--- src/rtl/sd_seq_mon_if.sv ---
// Stream channel into the sequence monitor: srdy/drdy handshake plus data word.
interface sd_seq_mon_if #(
  parameter int width = 16
) ();
  logic             c_srdy;
  logic             c_drdy;
  logic [width-1:0] c_data;

  // Producer side drives valid and data and observes ready.
  modport master (output c_srdy, output c_data, input c_drdy);
  // Monitor side observes valid and data and drives ready.
  modport slave  (input c_srdy, input c_data, output c_drdy);
endinterface

--- src/rtl/sd_seq_mon.sv ---
// Stream sequence monitor: throttles its upstream with a rotating ready
// pattern, checks accepted words form a +1 sequence and keeps saturating
// transfer/error statistics.
module sd_seq_mon #(
  parameter int width      = 16,
  parameter int cnt_width  = 16,
  parameter bit sync_first = 1'b0
) (
  input  logic                 clk,
  input  logic                 reset,
  sd_seq_mon_if.slave          c,
  input  logic [7:0]           drdy_pat,
  input  logic                 clear,
  output logic                 err_flag,
  output logic [cnt_width-1:0] err_count,
  output logic [cnt_width-1:0] xfer_count,
  output logic [width-1:0]     last_seq
);

  typedef enum logic [1:0] {
    IDLE = 2'd0,
    RUN  = 2'd1,
    ERR  = 2'd2
  } state_e;

  localparam logic [cnt_width-1:0] cnt_one  = cnt_width'(1);
  localparam logic [width-1:0]     data_one = width'(1);

  state_e               state_q, state_d;
  logic [2:0]           pat_ptr_q;
  logic                 drdy_q;
  logic [width-1:0]     exp_q, exp_d;
  logic [width-1:0]     last_q, last_d;
  logic [cnt_width-1:0] err_cnt_q, err_cnt_d;
  logic [cnt_width-1:0] xfer_cnt_q, xfer_cnt_d;

  logic xfer;
  logic compare;
  logic mismatch;

  // Counters stick at all-ones instead of wrapping back to zero.
  function automatic logic [cnt_width-1:0] sat_inc(input logic [cnt_width-1:0] v);
    return (&v) ? v : v + cnt_one;
  endfunction

  // Ready comes only from a register, so it never depends on c_srdy/c_data.
  assign xfer     = c.c_srdy & drdy_q;
  // The first word after reset/clear only seeds the expectation when sync_first is set.
  assign compare  = !((state_q == IDLE) && sync_first);
  assign mismatch = compare && (c.c_data != exp_q);

  // Free-running pattern pointer and registered ready; clear leaves it alone.
  // NOTE: sequential state uses non-blocking assignments so every register
  // samples pre-edge values regardless of process evaluation order.
  always_ff @(posedge clk or posedge reset) begin
    if (reset) begin
      pat_ptr_q <= 3'd0;
      drdy_q    <= 1'b0;
    end else begin
      pat_ptr_q <= pat_ptr_q + 3'd1;
      drdy_q    <= drdy_pat[pat_ptr_q];
    end
  end

  // Statistics next-state: clear wins over a coincident transfer.
  // NOTE: every output of this block is defaulted first so no path leaves a
  // value unassigned, which would otherwise infer a latch.
  always_comb begin
    exp_d      = exp_q;
    last_d     = last_q;
    err_cnt_d  = err_cnt_q;
    xfer_cnt_d = xfer_cnt_q;
    if (clear) begin
      exp_d      = '0;
      last_d     = '0;
      err_cnt_d  = '0;
      xfer_cnt_d = '0;
    end else if (xfer) begin
      last_d     = c.c_data;
      xfer_cnt_d = sat_inc(xfer_cnt_q);
      // On a match c_data equals exp, so c_data+1 covers both the normal
      // advance and the resync after a discontinuity.
      exp_d      = c.c_data + data_one;
      if (mismatch) begin
        err_cnt_d = sat_inc(err_cnt_q);
      end
    end
  end

  // Statistics registers.
  always_ff @(posedge clk or posedge reset) begin
    if (reset) begin
      exp_q      <= '0;
      last_q     <= '0;
      err_cnt_q  <= '0;
      xfer_cnt_q <= '0;
    end else begin
      exp_q      <= exp_d;
      last_q     <= last_d;
      err_cnt_q  <= err_cnt_d;
      xfer_cnt_q <= xfer_cnt_d;
    end
  end

  // Sequence state register.
  always_ff @(posedge clk or posedge reset) begin
    if (reset) begin
      state_q <= IDLE;
    end else begin
      state_q <= state_d;
    end
  end

  // Sequence next-state: ERR is absorbing until clear or reset.
  always_comb begin
    state_d = state_q;
    if (clear) begin
      state_d = IDLE;
    end else if (xfer) begin
      case (state_q)
        IDLE:    state_d = mismatch ? ERR : RUN;
        RUN:     state_d = mismatch ? ERR : RUN;
        ERR:     state_d = ERR;
        default: state_d = IDLE;
      endcase
    end
  end

  // Sequence outputs: the sticky error flag is simply "in ERR".
  always_comb begin
    err_flag = (state_q == ERR);
  end

  assign c.c_drdy   = drdy_q;
  assign err_count  = err_cnt_q;
  assign xfer_count = xfer_cnt_q;
  assign last_seq   = last_q;

endmodule
--- src/flat_wrapper.sv ---
// flat-port wrapper written by rule: the top's interface ports become plain ports
module sd_seq_mon_flat 
#(
  parameter int width      = 16,
  parameter int cnt_width  = 16,
  parameter bit sync_first = 1'b0
)
  (clk, reset, drdy_pat, clear, err_flag, err_count, xfer_count, last_seq, c_c_srdy, c_c_data, c_c_drdy);
  sd_seq_mon_if #(.width(width)) c_i ();
  input  logic clk;
  input  logic reset;
  input  logic [7:0] drdy_pat;
  input  logic clear;
  output logic err_flag;
  output logic [cnt_width-1:0] err_count;
  output logic [cnt_width-1:0] xfer_count;
  output logic [width-1:0] last_seq;
  input wire logic [$bits(c_i.c_srdy)-1:0] c_c_srdy;
  input wire logic [$bits(c_i.c_data)-1:0] c_c_data;
  output wire logic [$bits(c_i.c_drdy)-1:0] c_c_drdy;
  assign c_i.c_srdy = c_c_srdy;
  assign c_i.c_data = c_c_data;
  assign c_c_drdy = c_i.c_drdy;
  sd_seq_mon #(.width(width), .cnt_width(cnt_width), .sync_first(sync_first)) u_core (.clk(clk), .reset(reset), .c(c_i), .drdy_pat(drdy_pat), .clear(clear), .err_flag(err_flag), .err_count(err_count), .xfer_count(xfer_count), .last_seq(last_seq));
endmodule
--- config.mk ---
export PLATFORM = asap7
export DESIGN_NAME = sd_seq_mon_flat
export DESIGN_NICKNAME = d
export VERILOG_FILES = /design/src/rtl/sd_seq_mon_if.sv /design/src/rtl/sd_seq_mon.sv /design/src/flat_wrapper.sv
export SDC_FILE = /design/constraint.sdc
export NUM_CORES = 1
export LEC_CHECK = 0
export BUFFER_PORTS_ARGS = -buffer_cell BUFx2_ASAP7_75t_R
export CORE_ASPECT_RATIO = 0.8
export CORE_UTILIZATION = 45
export CORNER = TC
export DETAILED_ROUTE_END_ITERATION = 10
export PLACE_DENSITY_LB_ADDON = 0.1
export SETUP_SLACK_MARGIN = 30.0
export SLEW_MARGIN = 30
export SYNTH_ARGS = -nofsm -noshare
export SYNTH_HDL_FRONTEND = slang
export SYNTH_SLANG_ARGS = --single-unit
--- constraint.sdc ---
# times in ps, capacitances in fF
create_clock -name clk -period 410 [get_ports clk]
set_input_delay 20.5 -clock clk [delete_from_list [all_inputs] [get_ports clk]]
set_output_delay 20.5 -clock clk [all_outputs]
set_load 2 [all_outputs]
==> impl_metrics.py, run 1 <==
metrics = {
    "pwr": {
        "cellPowerDensity_nw_per_um2": 4893,
        "netSwitchingFraction_pct": 32.46,
        "power.switching_mw": 0.1165,
        "pwr-share-comb_pct": 20.6,
        "p_seq_share_pct": 37.7,
        "p_leak_nw": 52.58,
        "intPower_mw": 0.2423,
        "clockPowerShare_pct": 41.7,
        "vdd_drop_max_v": 0.002032,
    },
    "floorplan": {
        "coreArea_um2": 132.4,
        "initial_core_util_pct": 45.64,
        "io_pins": 78,
        "fp-row-count": 38,
        "die-width_um": 14.96,
        "die_h_um": 12.37,
        "dieArea_um2": 184.9,
    },
    "finish": {
        "final_common_cell": "BUFx2",
        "finalNetCount": 610,
        "drive_above_1_share_pct": 39.69,
        "antenna_cells": 0,
        "syn2layout_area_growth_pct": 21.38,
        "utilization_pct": 55.40,
        "most-common-layout-cells": "BUFx2, DFFASRHQNx1, TIEHIx1",
    },
    "run_status": {
        "status": "finished, final reports clean",
    },
    "clocking": {
        "clock-root-buffer": "BUFx4",
        "cts_sinks": 70,
        "htreeDepth": 3,
        "cts_resized": 0,
        "cts_tree": "done",
        "cts_made_buffers": 9,
        "clk_path_buf_depth": 2,
        "path_clk_slew_ps": 22,
        "clk_latency_ps": 64,
    },
    "worst_setup_path": {
        "crit_buf_inv": 0,
        "critical_path.max_fanout": 10,
        "start_kind": "register",
        "crit_chain": "OR5x1, OR4x1, OR4x1, AND5x1, XNOR2x2, AND2x2",
        "crit_type": "register to register",
        "cp-end-kind": "register",
        "cp_top_family": "simple AND/OR/NAND/NOR gates",
        "arrival_ps": 417,
        "slowest_stage": "DFFASRHQNx1",
        "critical_path_required_ps": 457,
        "crit_top_cell": "OR4x1",
        "cp_slowest_stage_delay_ps": 73,
    },
    "sta": {
        "finalCriticalPeriod_ps": 369.7,
        "relSlewSlack_pct": 38.46,
        "setup-violations-final": 0,
        "setup_ws_ps": 40.27,
        "min_period_over_period_pct": 90.18,
        "max_freq_ghz": 2.705,
        "slew_viol_final": 0,
        "tns_ps": 0,
        "hold_slack_ps": 4.671,
        "rsz0062_at_grt": "false",
        "worst_pin_slew_ps": 196.9,
        "skew_ps": 4.122,
        "finalHoldViolations": 0,
    },
    "logic_synthesis": {
        "postSynthCellCount": 420,
        "synth.top_cell.area_share_pct": 43.91,
        "ys_seq_elements": 70,
        "syn-cell-area_um2": 60.43,
        "yosysWarnings": 1,
        "synth_compound_area_share_pct": 19.16,
        "synth_area_leader_cell": "DFFASRHQNx1",
        "ys_top_cells_by_area": "DFFASRHQNx1, XNOR2x2, OA211x2",
        "yosys.area_share.simple_pct": 19.45,
        "syn_area_per_cell_um2": 0.1439,
        "yosysSeqAreaShare_pct": 43.91,
        "synth-xor-area-share_pct": 9.819,
        "synth_cell_types": 32,
        "synth_fa_ha_area_share_pct": 0,
        "synth_comb_area_leader": "simple AND/OR/NAND/NOR gates",
    },
    "detailed_routing": {
        "dr_wl_m4_um": 114,
        "drt_iter0_markers": 107,
        "routed_wl_um": 1279,
        "ant_nets": 0,
        "drc": 0,
        "first_pass_iters": 3,
        "vias_per_cell": 7.023,
        "wl_m2_um": 535,
        "vias": 4656,
        "m3_length_um": 578,
        "post_drt_wl_per_cell_um": 1.929,
    },
    "placed_design": {
        "preCtsSetupSlack_ps": 47.68,
        "dp_hpwl_um": 912.7,
        "gp_congestion": 0.5455,
        "numPortBuffers": 77,
    },
    "grt": {
        "grt_pass1_wl_um": 2037,
        "grt_max_degree": 43,
        "grt_pass1_vias": 4197,
        "track_usage_pct": 8.639,
        "overflow": 0,
    },
    "hold_path": {
        "worstHoldPathType": "input port to register",
    },
    "run": {
        "cap_viol_max_count": 0,
    },
}
==> cell type report <==
class / instances / area [µm²]
tie cells: 70 / 3.062
clock inverters: 2 / 0.1458
multi-input cells: 267 / 29.26
repair buffers: 104 / 7.771
flip-flops and latches: 70 / 26.54
clock buffers: 14 / 1.720
fillers: 756 / 59.06
inverters: 60 / 2.639
well taps: 76 / 2.216
==> sequential cells by signal, indices dropped and copies added, names as in the netlist <==
signal and cells:
u_core.pat_ptr_q 3, u_core.xfer_count 16, u_core.last_seq 16, u_core.state_q 2, u_core.err_count 16, u_core.c.c_drdy 1, u_core.exp_q 16
==> power groups by stage <==
stage	Combinational, mW	Sequential, mW	Clock, mW
3_3_place_gp	0.0706	0.139	0
3_5_place_dp	0.0710	0.139	0
4_1_cts	0.0742	0.135	0.153
6_report	0.0739	0.135	0.150
5_1_grt	0.0782	0.136	0.158
2_1_floorplan	0.0538	0.139	0
==> logic make-up after synthesis <==
| logic type | count (synthesis) |
|---|---|
| compound gates | 106 |
| simple gates | 124 |
| other cells | 1 |
| flops | 70 |
| buf+inv | 82 |
| xor+xnor | 37 |
==> tightest hold or removal path: cells and delay by family <==
family / cells / cell delay (ps)
AOI/OAI and AO/OA: 1 / 19
buffers and inverters: 2 / 35
and+or+nand+nor: 1 / 10
==> per-stage QoR <==
step,instances,cell area (µm²),total power [mW]
floorplan,489,63.45,0.1924
global placement,629,70.17,0.2096
detailed placement,629,70.17,0.2100
CTS,663,73.35,0.3620
global route,663,73.35,0.3722
finish,663,73.35,0.3589
==> what timing repair did <==
item	CTS	global route
endpoints found under the setup margin	0	0
setup buffers	0	0
hold buffers	18	0
hold endpoints to repair	35	0
==> routing by layer <==
metal	part of all wire (%)	GRT usage, %	up-vias
M1	-	-	1707
M2	42	20.86	2616
M3	45	16.06	278
M4	8.9	3.142	55
M5	3.9	2.545	0
M6	0	0	0
M7	0	0	-
==> path summary, 6_finish.rpt <==
check,endpoint,slack (ps),cells past startpoint,start
max in group asynchronous,u_core.err_count[14],287,4,reset
worst max-delay path,u_core.xfer_count[13],40,6,u_core.xfer_count[3]
worst min register to register,u_core.exp_q[10],60,1,u_core.exp_q[10]
worst max register to register,u_core.xfer_count[13],40,6,u_core.xfer_count[3]
worst min-delay path,u_core.err_count[1],5,4,clear
min in group asynchronous,u_core.last_seq[15],13,3,reset
==> synthesized netlist by cell type <==
cell type and instances:
AND2x2 14, AND3x1 13, AND4x1 7, AND4x2 1, AND5x1 2, AO21x1 33, AO31x2 1, AO32x1 11
AOI211x1 2, AOI21x1 11, BUFx2 17, BUFx6f 5, DFFASRHQNx1 70, INVx1 60, NAND2x1 15, NOR2x1 18
NOR2x2 1, NOR3x1 1, OA211x2 28, OA21x2 12, OAI21x1 4, OAI22x1 4, OR2x2 9, OR3x1 17
OR3x2 1, OR4x1 13, OR4x2 6, OR5x1 4, OR5x2 2, TIEHIx1 1, XNOR2x2 31, XOR2x2 6
No activity file was read; power rests on OpenSTA's default activity.
==> inputs of run 2 (changes only) <==
Settings changed: CELL_PAD_IN_SITES_DETAIL_PLACEMENT set to 1, CELL_PAD_IN_SITES_GLOBAL_PLACEMENT set to 2, CORE_UTILIZATION 45 to 38.
==> run 2 against run 1 <==
  * Via count fell by 2.4%
  * Setup slack got worse by 1.6 ps
  * Die area rose by 16%
  * Critical path depth did not move
  * Final cell count rose by 0.75%
  * Wire length is 9.5% higher
  * Flip-flop and latch count is the same
  * Clock power up 7%
  * Final area grew 0.38%
  * Utilization fell by 8.0 points
  * First-iteration DRC count up 19%
  * Clock skew hardly changed
  * Critical path type unchanged
  * Largest cell class unchanged
==> impl_metrics.py, run 2 (same netlist as run 1, synthesis figures left out) <==
metrics = {
    "pwr": {
        "p_leak_nw": 52.84,
        "power.switching_mw": 0.1180,
        "netSwitchingFraction_pct": 31.93,
        "clockPowerShare_pct": 43.2,
        "intPower_mw": 0.2514,
        "p_seq_share_pct": 36.6,
        "pwr-share-comb_pct": 20.2,
        "cellPowerDensity_nw_per_um2": 5017,
        "vdd_drop_max_v": 0.001934,
    },
    "detailed_routing": {
        "vias_per_cell": 6.802,
        "dr_wl_m4_um": 84,
        "first_pass_iters": 3,
        "post_drt_wl_per_cell_um": 2.096,
        "wl_m2_um": 620,
        "drt_iter0_markers": 127,
        "ant_nets": 0,
        "routed_wl_um": 1400,
        "m3_length_um": 644,
        "vias": 4544,
        "drc": 0,
    },
    "clocking": {
        "clock-root-buffer": "BUFx4",
        "htreeDepth": 3,
        "path_clk_slew_ps": 23,
        "cts_tree": "done",
        "cts_sinks": 70,
        "cts_made_buffers": 9,
        "cts_resized": 0,
        "clk_latency_ps": 64,
        "cts_setup_buffers": 0,
        "clk_path_buf_depth": 2,
    },
    "finish": {
        "fin_cells": 668,
        "final_common_cell": "BUFx2",
        "finalNetCount": 610,
        "utilization_pct": 47.37,
        "syn2layout_area_growth_pct": 21.83,
        "antenna_cells": 0,
        "drive_above_1_share_pct": 39.59,
        "most-common-layout-cells": "BUFx2, DFFASRHQNx1, TIEHIx1",
    },
    "worst_setup_path": {
        "cp-end-kind": "register",
        "start_kind": "register",
        "slowest_stage": "DFFASRHQNx1",
        "cp_slowest_stage_delay_ps": 74,
        "crit_type": "register to register",
        "critical_path_required_ps": 457,
        "arrival_ps": 418,
        "crit_chain": "OR5x1, OR4x1, OR4x1, AND5x1, XNOR2x2, AND2x2",
        "critical_path.max_fanout": 10,
        "crit_top_cell": "OR4x1",
    },
    "sta": {
        "slew_viol_final": 0,
        "rsz0062_at_grt": "false",
        "max_freq_ghz": 2.693,
        "tns_ps": 0,
        "relSlewSlack_pct": 42.47,
        "finalHoldViolations": 0,
        "setup-violations-final": 0,
        "worst_pin_slew_ps": 184.1,
        "min_period_over_period_pct": 90.57,
        "setup_ws_ps": 38.66,
        "finalCriticalPeriod_ps": 371.3,
        "skew_ps": 4.138,
    },
    "grt": {
        "grt_pass1_vias": 4447,
        "grt_max_degree": 38,
        "overflow": 0,
        "track_usage_pct": 8.132,
        "grt_pass1_wl_um": 2244,
    },
    "floorplan": {
        "io_pins": 78,
        "die-width_um": 16.10,
        "die_h_um": 13.28,
        "dieArea_um2": 213.8,
        "fp-row-count": 41,
        "coreArea_um2": 155.4,
        "initial_core_util_pct": 38.88,
    },
    "placed_design": {
        "numPortBuffers": 77,
        "gp_congestion": 0.5531,
        "preCtsSetupSlack_ps": 46.29,
        "dp_hpwl_um": 996.4,
        "place_inst": 635,
    },
    "hold_path": {
        "worstHoldPathType": "input port to asynchronous set/reset pin",
    },
    "run": {
        "cap_viol_max_count": 0,
    },
    "run_status": {
        "status": "finished, final reports clean",
    },
}
==> run 2: changes by cell type in the layout (fill, tap and decap cells not counted) <==
cell,before,now
BUFx2,96,95
INVx4,0,1
BUFx10,1,3
BUFx8,3,2
INVx3,2,0
==> run 2: repair_timing <==
action,4_1_cts,5_1_grt
endpoints found under the setup margin,0,0
hold endpoints to repair,64,0
hold buffers,18,0
==> run 2: layer usage <==
layer  vias up  share of wire (%)  track usage, %
M5           0                3.6           2.568
M6           0                  0               0
M1        1706                  -               -
M7           -                  0               0
M3         201                 46           15.77
M2        2581                 44           19.11
M4          56                6.0           2.491
==> run 2: power by group through the flow <==
stage / Combinational (mW) / Clock (mW) / Sequential [mW]
2_1_floorplan: 0.0538 / 0 / 0.139
3_3_place_gp: 0.0712 / 0 / 0.139
3_5_place_dp: 0.0717 / 0 / 0.139
4_1_cts: 0.0748 / 0.163 / 0.135
5_1_grt: 0.0789 / 0.169 / 0.136
6_report: 0.0745 / 0.160 / 0.135
==> run 2: path summary, 6_finish.rpt <==
path,from,endpoint,slack [ps],depth (start not counted)
max in group asynchronous,reset,u_core.err_count[2],278,4
max reg2reg,u_core.xfer_count[3],u_core.xfer_count[13],39,6
max,u_core.xfer_count[3],u_core.xfer_count[13],39,6
min reg2reg,u_core.exp_q[12],u_core.exp_q[12],58,1
min in group clk,c_c_data[14],u_core.exp_q[14],7,4
min,reset,u_core.last_seq[3],5,3
==> run 2: worst max-delay path, delay by kind of cell (launching register included) <==
family           cells  cell delay (ps)
XOR/XNOR             1               28
AND/OR/NAND/NOR      5              251
flip-flops           1               74
==> run 2: area by class of cell <==
class	count	area, µm²
multi-input combinational	267	29.26
clock inverter	1	0.08748
inverter	60	2.639
clock buffer	14	1.881
tap	82	2.391
timing repair buffer	104	7.771
fill	1089	81.79
sequential	70	26.54
tie	70	3.062
==> run 2: per-stage QoR <==
step	instance area, µm²	hold WS [ps]	total power [mW]
CTS	73.63	4.138	0.3729
global route	73.63	2.863	0.3836
detailed placement	70.35	47.14	0.2108
global placement	70.35	46.84	0.2103
floorplan	63.45	37.58	0.1924
finish	73.63	4.988	0.3694
